$ cat config.mk
export PLATFORM = asap7
export DESIGN_NAME = move_input_arbiter
export DESIGN_NICKNAME = d
export VERILOG_FILES = /design/src/rtl/game_input_pkg.sv /design/src/rtl/press_latch.sv /design/src/rtl/move_input_arbiter.sv
export SDC_FILE = /design/constraint.sdc
export NUM_CORES = 1
export LEC_CHECK = 0
export BUFFER_PORTS_ARGS = -buffer_cell BUFx2_ASAP7_75t_R
export CORE_MARGIN = 1.5
export CORE_UTILIZATION = 54
export CORNER = TC
export DETAILED_ROUTE_END_ITERATION = 7
export PLACE_DENSITY = 0.78
export SETUP_SLACK_MARGIN = 30.0
export SYNTH_ARGS = -nofsm -noshare
export SYNTH_HDL_FRONTEND = slang
export SYNTH_SLANG_ARGS = --single-unit
export TNS_END_PERCENT = 30
$ cat constraint.sdc
# times in ps, capacitances in fF
create_clock -name clk -period 260 [get_ports clk]
set_input_delay 52 -clock clk [delete_from_list [all_inputs] [get_ports clk]]
set_output_delay 52 -clock clk [all_outputs]
set_load 2 [all_outputs]
$ cat src/rtl/game_input_pkg.sv
// Shared types and constants for the game button input path.
package game_input_pkg;

    localparam int NUM_BTN   = 5;
    localparam int BTN_UP    = 0;
    localparam int BTN_RIGHT = 1;
    localparam int BTN_DOWN  = 2;
    localparam int BTN_LEFT  = 3;
    localparam int BTN_NEW   = 4;

    typedef enum logic [2:0] {
        DIR_UP    = 3'd0,
        DIR_RIGHT = 3'd1,
        DIR_DOWN  = 3'd2,
        DIR_LEFT  = 3'd3,
        DIR_NEW   = 3'd4
    } move_dir_t;

    typedef enum logic {
        ST_IDLE  = 1'b0,
        ST_OFFER = 1'b1
    } arb_state_t;

endpackage

$ cat src/rtl/press_latch.sv
// Per-button rising-edge detect and pending flag; a new press or repeat wins over a same-cycle grant.
module press_latch (
    input  logic clk,
    input  logic rst_n,
    input  logic level,
    input  logic grant,
    input  logic rep_set,
    output logic pending
);

    logic prev;
    logic press;

    assign press = level & ~prev;

    always_ff @(posedge clk) begin
        if (!rst_n) begin
            prev    <= 1'b0;
            pending <= 1'b0;
        end else begin
            prev <= level;
            if (press || rep_set) begin
                pending <= 1'b1;
            end else if (grant) begin
                pending <= 1'b0;
            end
        end
    end

endmodule

$ cat src/rtl/move_input_arbiter.sv
// Button presses to a valid/ready stream of move commands; new game first, round-robin among directions.
// Optional hold-to-repeat for direction buttons when AUTO_REPEAT_EN is defined.
//
//   state    | meaning
//   ST_IDLE  | arbitrate pending flags, load move_dir with the winner
//   ST_OFFER | move_valid high, move_dir frozen until move_ready
module move_input_arbiter
    import game_input_pkg::*;
#(
    parameter int REPEAT_DELAY = 12_500_000,
    parameter int REPEAT_RATE  = 3_750_000
) (
    input  logic               clk,
    input  logic               rst_n,
    input  logic [NUM_BTN-1:0] btn_level,
    output logic               move_valid,
    output logic [2:0]         move_dir,
    input  logic               move_ready
);

    if (REPEAT_DELAY < 2 || REPEAT_DELAY > 24'hFF_FFFF ||
        REPEAT_RATE  < 2 || REPEAT_RATE  > 24'hFF_FFFF) begin : g_bad_repeat_cfg
        $error("move_input_arbiter: repeat parameters out of range");
    end

    arb_state_t         state_q, state_d;
    move_dir_t          move_dir_q, move_dir_d;
    move_dir_t          winner;
    logic [1:0]         last_dir_q, last_dir_d;
    logic [NUM_BTN-1:0] pending;
    logic [NUM_BTN-1:0] grant;
    logic [NUM_BTN-1:0] rep_set;
    logic [3:0]         dir_pending;
    logic               handshake;

    for (genvar i = 0; i < NUM_BTN; i++) begin : g_latch
        press_latch u_press_latch (
            .clk     (clk),
            .rst_n   (rst_n),
            .level   (btn_level[i]),
            .grant   (grant[i]),
            .rep_set (rep_set[i]),
            .pending (pending[i])
        );
    end

    assign dir_pending = {pending[BTN_LEFT], pending[BTN_DOWN], pending[BTN_RIGHT], pending[BTN_UP]};
    assign handshake   = (state_q == ST_OFFER) && move_ready;
    assign move_valid  = (state_q == ST_OFFER);
    assign move_dir    = move_dir_q;

    // Round-robin search starts just after the last granted direction.
    always_comb begin
        logic [1:0] idx;
        logic       found;
        idx    = '0;
        found  = 1'b0;
        winner = DIR_UP;
        if (pending[BTN_NEW]) begin
            winner = DIR_NEW;
        end else begin
            for (int i = 1; i <= 4; i++) begin
                idx = last_dir_q + 2'(i);
                if (!found && dir_pending[idx]) begin
                    winner = move_dir_t'({1'b0, idx});
                    found  = 1'b1;
                end
            end
        end
    end

    always_comb begin
        state_d    = state_q;
        move_dir_d = move_dir_q;
        last_dir_d = last_dir_q;
        grant      = '0;
        case (state_q)
            ST_IDLE: begin
                if (|pending) begin
                    state_d    = ST_OFFER;
                    move_dir_d = winner;
                end
            end
            ST_OFFER: begin
                if (move_ready) begin
                    grant[move_dir_q] = 1'b1;
                    if (move_dir_q != DIR_NEW) begin
                        last_dir_d = move_dir_q[1:0];
                    end
                    state_d = ST_IDLE;
                end
            end
            default: state_d = ST_IDLE;
        endcase
    end

    always_ff @(posedge clk) begin
        if (!rst_n) begin
            state_q    <= ST_IDLE;
            move_dir_q <= DIR_UP;
            last_dir_q <= 2'd3;
        end else begin
            state_q    <= state_d;
            move_dir_q <= move_dir_d;
            last_dir_q <= last_dir_d;
        end
    end

`ifdef AUTO_REPEAT_EN
    localparam logic [23:0] DELAY_TC = 24'(REPEAT_DELAY - 1);
    localparam logic [23:0] RATE_TC  = 24'(REPEAT_RATE - 1);

    logic [23:0] rep_cnt;
    logic [1:0]  rep_btn;
    logic        rep_active;
    logic        rep_first;
    logic        retrack;
    logic        rep_fire;

    // Granting the tracked button again (a repeat) must not restart the hold timing.
    assign retrack  = handshake &&
                      (move_dir_q == DIR_NEW || !rep_active || move_dir_q[1:0] != rep_btn);
    assign rep_fire = rep_active && !retrack && btn_level[rep_btn] &&
                      (rep_cnt == (rep_first ? DELAY_TC : RATE_TC));
    assign rep_set  = NUM_BTN'(rep_fire) << rep_btn;

    always_ff @(posedge clk) begin
        if (!rst_n) begin
            rep_cnt    <= '0;
            rep_btn    <= '0;
            rep_active <= 1'b0;
            rep_first  <= 1'b0;
        end else if (retrack) begin
            rep_active <= (move_dir_q != DIR_NEW);
            rep_btn    <= move_dir_q[1:0];
            rep_cnt    <= '0;
            rep_first  <= 1'b1;
        end else if (rep_active) begin
            if (!btn_level[rep_btn]) begin
                rep_active <= 1'b0;
                rep_cnt    <= '0;
            end else if (rep_fire) begin
                rep_cnt   <= '0;
                rep_first <= 1'b0;
            end else begin
                rep_cnt <= rep_cnt + 24'd1;
            end
        end
    end
`else
    assign rep_set = '0;
`endif

endmodule

==> results of run 1 <==
-- critical path, stage by stage (launching register included) --
cell and delay [ps]:
DFFHQNx1 74, INVx1 26, BUFx2 27
-- synth_stat cells, drive strengths merged, types with 2 or more instances --
| cell type | instances | area (um2) |
|---|---|---|
| NAND2 | 6 | 0.583 |
| OR2 | 2 | 0.204 |
| NOR2 | 2 | 0.175 |
| DFFHQN | 16 | 4.67 |
| OR3 | 2 | 0.175 |
| AND2 | 7 | 0.612 |
| OA21 | 4 | 0.408 |
| AO221 | 2 | 0.306 |
| OA211 | 2 | 0.233 |
| AND5 | 2 | 0.408 |
| OAI21 | 2 | 0.233 |
| OR4 | 3 | 0.306 |
| AO32 | 6 | 0.700 |
| INV | 11 | 0.554 |
-- metal layers --
| layer | global-route usage | wire [um] | vias up |
|---|---|---|---|
| M7 | 0 | 0 | - |
| M6 | 0 | 0 | 0 |
| M5 | 0.0188 | 6 | 0 |
| M4 | 0.0233 | 17 | 11 |
| M3 | 0.0804 | 80 | 44 |
| M2 | 0.0873 | 65 | 384 |
| M1 | - | - | 287 |
-- path summary, 6_finish.rpt --
path	endpoint	slack [ps]
setup / recovery	move_dir[1]	37
hold / removal	g_latch[0].u_press_latch.prev	26
setup reg to reg	move_dir[1]	52
hold reg to reg	g_latch[2].u_press_latch.pending	53
-- cell families (layout without fill, tap and decap cells) --
family | after synthesis | count (layout) | share of synthesized area
DFF | 16 | 16 | 0.462
and+or+nand+nor | 26 | 26 | 0.263
buffers and inverters | 12 | 25 | 0.0620
AOI/OAI and AO/OA | 18 | 18 | 0.214
-- power by group through the flow --
stage | Sequential [mW] | Clock (mW) | Combinational [mW]
5_1_grt | 0.0900 | 0.0358 | 0.0335
2_1_floorplan | 0.0910 | 0 | 0.0254
3_3_place_gp | 0.0923 | 0 | 0.0316
3_5_place_dp | 0.0922 | 0 | 0.0318
6_report | 0.0895 | 0.0336 | 0.0319
4_1_cts | 0.0894 | 0.0336 | 0.0320
-- area by class of cell --
class | instances | area [um2]
flip-flops and latches | 16 | 4.67
fillers | 98 | 5.35
well taps | 30 | 0.875
inverters | 11 | 0.554
clock buffers | 3 | 0.219
multi-input cells | 44 | 4.81
repair buffers | 11 | 0.802
-- stage by stage --
step	hold WS (ps)	total power, mW	utilization	cell area (um2)
floorplan	52.7	0.116	-	10.1
global placement	53.0	0.124	0.678	11.7
detailed placement	53.9	0.124	0.678	11.7
CTS	26.5	0.155	0.690	11.9
global route	24.1	0.159	0.690	11.9
finish	25.9	0.155	0.690	11.9
-- flip-flops by register name, indices dropped and copies added, names as in the netlist --
register and count:
g_latch.u_press_latch.pending 5, g_latch.u_press_latch.prev 5, last_dir_q 2, move_dir 3, move_valid 1
==> impl_metrics.py, run 1 <==
metrics = {
    "run_status": {
        "status": "finished clean",
    },
    "finish": {
        "drive_gt1_frac": 0.412,
        "final_cell_mix": "DFFHQNx1 (16), BUFx2 (14), INVx1 (9)",
        "area_growth_pct": 18.0,
        "n_antenna_cell": 0,
        "final_cells": 115,
        "nNetsFinal": 95,
        "layout_commonest_cell": "DFFHQNx1",
    },
    "power_and_ir_drop": {
        "power_frac_comb": 0.206,
        "irDropWorstVdd_v": 0.00323,
        "p_sw_frac": 0.294,
        "powerDensity_nw_per_um2": 13000,
        "clock_power_share": 0.217,
        "p_seq_frac": 0.577,
        "internal_power_mw": 0.109,
        "switching_power_mw": 0.0455,
        "leakage_nw": 9.08,
    },
    "sta": {
        "drv_slew": 0,
        "slew_headroom": 0.818,
        "finalSetupViolCount": 0,
        "fin_crit_sh": 0.856,
        "rsz0062_at_grt": "no",
        "worst_clock_skew_ps": 3.69,
        "setup_slack_ps": 37.4,
        "hold_violations": 0,
        "tightest_slew_ps": 58.2,
        "max_freq_ghz": 4.49,
        "fin_setup_tns_ps": 0,
        "fin_crit_ps": 223,
    },
    "die": {
        "pin_count": 12,
        "die_area_um2": 53.7,
        "num_rows": 15,
        "start_util": 0.585,
        "fp.dieW_um": 7.33,
        "die_h_um": 7.33,
        "core_area_um2": 17.3,
    },
    "global_route": {
        "track_usage": 0.0427,
        "grt_pass1_vias": 673,
        "grt_pass1_wl_um": 285,
        "grt_overflow": 0,
        "grt_max_degree": 18,
    },
    "cts": {
        "post-cts-setup-buffers": 0,
        "cts.reportedPaths.clkPinSlew_ps": 28,
        "cts_hold_buf": 0,
        "cts-resized-gates": 0,
        "clk_latency_ps": 43,
        "ctsRootBufferMaster": "BUFx2",
        "htreeDepth": 1,
        "cts_tree": "built",
        "cts_num_sinks": 16,
        "cts_made_buffers": 3,
        "clockBufferDepth": 2,
    },
    "route": {
        "routed_wl_um": 170,
        "via_count": 726,
        "first_iter_violations": 41,
        "ant_nets": 0,
        "vias_per_cell": 6.31,
        "dr.pass1.iters": 2,
        "drc_errors": 0,
        "avgRoutedWirePerCell_um": 1.48,
    },
    "min_path": {
        "hp-class": "in2reg",
        "hp-start": "btn_level[0]",
        "holdPathStages": 2,
    },
    "placed_design": {
        "gp_congestion": 0.493,
        "pre_cts_slack_ps": 53.2,
        "portBuffers": 11,
        "dp.cells": 112,
        "hpwl_um": 128,
    },
    "synthesis": {
        "synthCells": 72,
        "synth-seq-area-share": 0.462,
        "ys_async_sr_fraction": 0,
        "synth_seq_cells": 16,
        "avgSynthCellArea_um2": 0.140,
        "syn-cell-area_um2": 10.1,
        "synthDistinctLibCells": 25,
        "syn_nets": 80,
        "synth_ff_type": "DFFHQNx1",
        "yosysWarnings": 1,
    },
    "setup_path": {
        "r2r-start": "g_latch[3].u_press_latch.pending",
        "startpoint": "move_dir[1]",
        "cp.required_ps": 208,
        "path_class": "reg2out",
        "critPathCaptureType": "primary output",
        "worstPathMaxFanout": 6,
        "reg2regPathDepth": 4,
        "cp.arrival_ps": 171,
        "startpoint_type": "flip-flop",
    },
    "job": {
        "drv_cap": 0,
    },
}
Note: power is estimated with default switching activity, not from simulation.
==> inputs of run 2 (changes only) <==
Settings changed: CELL_PAD_IN_SITES_DETAIL_PLACEMENT set to 2, CELL_PAD_IN_SITES_GLOBAL_PLACEMENT set to 2, CORE_UTILIZATION 54 to 25, PLACE_DENSITY 0.78 to 0.68.
==> run 2 against run 1 <==
Against the previous run:
- fmax fell by 0.18%
- final cell count up 17%
- count of clock-buffer cells in the layout up 1
- clock skew up 0.41 ps
- worst setup slack worse by 0.41 ps
- non-clock buffer count rose by 2
- critical path type unchanged
- largest cell class unchanged
- largest power group unchanged
==> impl_metrics.py, run 2 (synthesis results as in run 1) <==
metrics = {
    "run_status": {
        "status": "finished clean",
    },
    "sta": {
        "fin_crit_sh": 0.858,
        "tightest_slew_ps": 61.4,
        "hold_violations": 0,
        "fin_setup_tns_ps": 0,
        "rsz0062_at_grt": "no",
        "worst_clock_skew_ps": 4.11,
        "drv_slew": 0,
        "max_freq_ghz": 4.48,
        "timing.hold.ws_ps": 24.5,
        "fin_crit_ps": 223,
        "slew_headroom": 0.808,
        "setup_slack_ps": 37.0,
        "finalSetupViolCount": 0,
    },
    "power_and_ir_drop": {
        "power_frac_comb": 0.206,
        "irDropWorstVdd_v": 0.00260,
        "p_seq_frac": 0.535,
        "clock_power_share": 0.259,
        "power_mw": 0.167,
        "p_sw_frac": 0.295,
        "internal_power_mw": 0.117,
        "switching_power_mw": 0.0491,
        "leakage_nw": 9.56,
        "powerDensity_nw_per_um2": 13100,
    },
    "min_path": {
        "hp-class": "in2reg",
        "holdPathStages": 2,
        "hp-start": "btn_level[0]",
        "hold_end": "g_latch[0].u_press_latch.prev",
    },
    "cts": {
        "clockBufferDepth": 2,
        "cts_made_buffers": 3,
        "cts.reportedPaths.clkPinSlew_ps": 31,
        "htreeDepth": 1,
        "cts_tree": "built",
        "cts-resized-gates": 0,
        "cts_hold_buf": 0,
        "cts_num_sinks": 16,
        "clk_latency_ps": 45,
        "ctsRootBufferMaster": "BUFx2",
        "post-cts-setup-buffers": 1,
    },
    "route": {
        "drc_errors": 0,
        "vias_per_cell": 5.44,
        "avgRoutedWirePerCell_um": 1.60,
        "ant_nets": 0,
        "dr.pass1.iters": 3,
        "routed_wl_um": 214,
        "first_iter_violations": 33,
        "via_count": 729,
    },
    "setup_path": {
        "worstPathMaxFanout": 5,
        "r2r-end": "move_dir[1]",
        "startpoint_type": "flip-flop",
        "cp.arrival_ps": 171,
        "cp.required_ps": 208,
        "reg2regPathDepth": 4,
        "r2r-start": "last_dir_q[1]",
        "path_class": "reg2out",
        "critPathCaptureType": "primary output",
        "r2r_setup_slack_ps": 53,
    },
    "finish": {
        "drive_gt1_frac": 0.432,
        "final_cell_mix": "DFFHQNx1 (16), BUFx2 (14), INVx1 (9)",
        "final.fill_count": 219,
        "n_antenna_cell": 0,
        "nNetsFinal": 97,
        "finalInstanceArea_um2": 12.7,
        "area_growth_pct": 25.5,
        "final_cells": 134,
        "post-route-util": 0.323,
        "layout_commonest_cell": "DFFHQNx1",
    },
    "placed_design": {
        "gp_congestion": 0.462,
        "hpwl_um": 168,
        "placed_area_um2": 12.2,
        "portBuffers": 11,
        "pre_cts_slack_ps": 50.7,
        "dp.cells": 128,
    },
    "job": {
        "drv_cap": 0,
    },
    "global_route": {
        "grt_pass1_vias": 727,
        "track_usage": 0.0327,
        "grt_max_degree": 18,
        "grt_pass1_wl_um": 357,
        "grt_overflow": 0,
    },
    "die": {
        "die_area_um2": 87.6,
        "die_h_um": 9.36,
        "core_area_um2": 39.2,
        "pin_count": 12,
        "start_util": 0.258,
        "num_rows": 23,
        "fp.dieW_um": 9.36,
    },
}
[run 2: power by group through the flow]
| stage | Clock [mW] | Combinational [mW] | Sequential, mW |
|---|---|---|---|
| 2_1_floorplan | 0 | 0.0254 | 0.0910 |
| 3_3_place_gp | 0 | 0.0320 | 0.0925 |
| 3_5_place_dp | 0 | 0.0325 | 0.0927 |
| 4_1_cts | 0.0441 | 0.0337 | 0.0893 |
| 5_1_grt | 0.0465 | 0.0365 | 0.0897 |
| 6_report | 0.0432 | 0.0342 | 0.0891 |
[run 2: how the worst max path moves through the flow]
stage,from,endpoint,slack [ps],cells after the start
3_5_place_dp,last_dir_q[1],move_dir[1],51,4
2_1_floorplan,last_dir_q[1],move_dir[1],64,4
6_report,move_dir[0],move_dir[0],37,2
5_1_grt,move_dir[0],move_dir[0],30,2
4_1_cts,move_dir[0],move_dir[0],30,2
3_3_place_gp,last_dir_q[1],move_dir[1],52,4
[run 2: cell type report]
cell class	count	area, um2	share of cell area
multi-input cells	44	4.81	0.379
flip-flops and latches	16	4.67	0.368
well taps	46	1.34	0.106
repair buffers	13	0.977	0.0770
inverters	11	0.554	0.0437
clock buffers	4	0.335	0.0264
[run 2: layer usage]
| metal | GRT usage | routed length (um) | part of all wire | vias to the layer above |
|---|---|---|---|---|
| M1 | - | - | - | 292 |
| M2 | 0.0639 | 85 | 0.40 | 401 |
| M3 | 0.0656 | 106 | 0.50 | 26 |
| M4 | 0.0219 | 16 | 0.075 | 10 |
| M5 | 0.00821 | 6 | 0.028 | 0 |
| M6 | 0 | 0 | 0 | 0 |
| M7 | 0 | 0 | 0 | - |
[run 2: worst max-delay path, cell delays in order (launching register included)]
cell,delay (ps)
DFFHQNx1,68
INVx1,29
BUFx2,28
==> inputs of run 3 (changes only) <==
Settings changed: CORE_UTILIZATION 25 to 36, CTS_BUF_LIST set to BUFx4_ASAP7_75t_R BUFx8_ASAP7_75t_R BUFx16f_ASAP7_75t_R, PLACE_DENSITY 0.68 to 0.88, SKIP_LAST_GASP set to 1.
==> run 3 against run 2 <==
Against the previous run:
- die area is 21% lower
- design area is 3.2% lower
- sequential share of layout area increased by 1.3 points
- worst hold slack got worse by 2.1 ps
- count of clock-buffer cells in the layout decreased by 1
- global-route usage up 0.85 points
- register-to-register slack lost 4 ps
- largest power group unchanged
- highest routed layer unchanged
==> impl_metrics.py, run 3 (synthesis results as in run 1) <==
metrics = {
    "setup_path": {
        "worst_path_max_delay_cell": "DFFHQNx2",
        "path_class": "reg2out",
        "r2r-start": "g_latch[3].u_press_latch.pending",
        "max_stage_delay_ps": 76,
        "crit_family": "flip-flops",
        "startpoint_type": "flip-flop",
        "critPathBufInv": 2,
        "cp.arrival_ps": 176,
        "cp.required_ps": 208,
        "critPathCaptureType": "primary output",
        "crit_path_cell_trace": "INVx1 -> BUFx2",
        "r2r-end": "move_dir[1]",
        "r2r_setup_slack_ps": 49,
        "reg2regPathDepth": 4,
        "worstPathMaxFanout": 6,
    },
    "sta": {
        "worst_clock_skew_ps": 1.86,
        "drv_slew": 0,
        "finalSetupViolCount": 0,
        "fin_setup_tns_ps": 0,
        "hold_violations": 0,
        "fin_crit_ps": 228,
        "fin_crit_sh": 0.876,
        "tightest_slew_ps": 59.3,
        "max_freq_ghz": 4.39,
        "setup_slack_ps": 32.2,
        "rsz0062_at_grt": "yes",
        "slew_headroom": 0.815,
    },
    "cts": {
        "ctsRootBufferMaster": "BUFx4",
        "cts_num_sinks": 16,
        "cts_made_buffers": 3,
        "cts_hold_buf": 0,
        "cts_tree": "built",
        "cts.reportedPaths.clkPinSlew_ps": 19,
        "clockBufferDepth": 2,
        "clk_latency_ps": 49,
        "htreeDepth": 1,
    },
    "finish": {
        "final_cell_mix": "DFFHQNx1 (15), BUFx2 (11), INVx1 (8)",
        "final_cells": 123,
        "n_antenna_cell": 0,
        "drive_gt1_frac": 0.435,
        "area_growth_pct": 21.5,
        "layout_commonest_cell": "DFFHQNx1",
        "nNetsFinal": 95,
    },
    "global_route": {
        "grt_max_degree": 18,
        "m4_usage": 0.0174,
        "grt_overflow": 0,
        "grt-busiest-layer": "M3",
        "grt_pass1_wl_um": 361,
        "track_usage": 0.0413,
        "use_m2": 0.0834,
        "grt_pass1_vias": 735,
        "m3_usage": 0.0883,
    },
    "route": {
        "ant_nets": 0,
        "vias_per_cell": 6.00,
        "first_iter_violations": 18,
        "via_count": 738,
        "routed_wl_um": 225,
        "avgRoutedWirePerCell_um": 1.83,
        "drc_errors": 0,
        "dr.pass1.iters": 4,
    },
    "power_and_ir_drop": {
        "leakage_nw": 9.32,
        "powerDensity_nw_per_um2": 13500,
        "irDropWorstVdd_v": 0.00351,
    },
    "placed_design": {
        "dp.cells": 120,
        "pre_cts_slack_ps": 47.9,
        "portBuffers": 11,
        "hpwl_um": 175,
        "gp_congestion": 0.509,
    },
    "die": {
        "start_util": 0.376,
        "die_area_um2": 68.8,
        "pin_count": 12,
        "num_rows": 19,
        "core_area_um2": 26.9,
        "fp.dieW_um": 8.30,
        "die_h_um": 8.30,
    },
    "min_path": {
        "hp-class": "in2reg",
        "hp-start": "btn_level[4]",
        "hold_end": "g_latch[4].u_press_latch.prev",
        "holdPathStages": 2,
    },
    "job": {
        "drv_cap": 0,
    },
    "run_status": {
        "status": "finished clean",
    },
}
run 3: cell types whose count changed in the layout (fill, tap and decap cells not counted), sizes merged:
cell,before,now
BUF,17,14
run 3: layer usage:
| metal | wire length (um) | up-vias |
|---|---|---|
| M7 | 0 | - |
| M6 | 0 | 0 |
| M5 | 4 | 0 |
| M4 | 18 | 7 |
| M3 | 117 | 35 |
| M2 | 85 | 409 |
| M1 | - | 287 |
run 3: area by class of cell:
cell class                 count  area (um2)
fill                         167        14.6
tap                           38        1.11
sequential                    16        4.68
multi-input combinational     44        4.81
inverter                      11       0.569
clock buffer                   3       0.306
timing repair buffer          11       0.802
run 3: where the power goes:
group | internal [mW] | switching, mW
Clock | 0.0209 | 0.0215
Sequential | 0.0809 | 0.00971
Combinational | 0.0171 | 0.0158
run 3: how the worst max path moves through the flow:
stage / start / end / depth (start not counted)
global route: move_dir[1] / move_dir[1] / 2
finish: move_dir[1] / move_dir[1] / 2
CTS: move_dir[0] / move_dir[0] / 2
floorplan: last_dir_q[1] / move_dir[1] / 4
detailed placement: g_latch[3].u_press_latch.pending / move_dir[1] / 4
global placement: g_latch[3].u_press_latch.pending / move_dir[1] / 4
run 3: worst register-to-register path: stages (launching register included):
cell and delay, ps:
DFFHQNx1 70, INVx1 30, AO221x2 36, AND5x1 42, OA21x2 24
run 3: what timing repair did:
action	in CTS	in global routing
setup endpoints to repair	0	2
gates resized for setup	0	2
endpoints found under the hold margin	0	0
setup buffers	0	0
run 3: stage by stage:
step                hold WS (ps)  utilization  total power [mW]  instance area [um2]
floorplan                   52.7            -             0.116                 10.1
finish                      22.4        0.457             0.166                 12.3
CTS                         22.4        0.456             0.166                 12.2
detailed placement          54.3        0.444             0.125                 11.9
global placement            53.3        0.444             0.124                 11.9
global route                20.9        0.457             0.170                 12.3
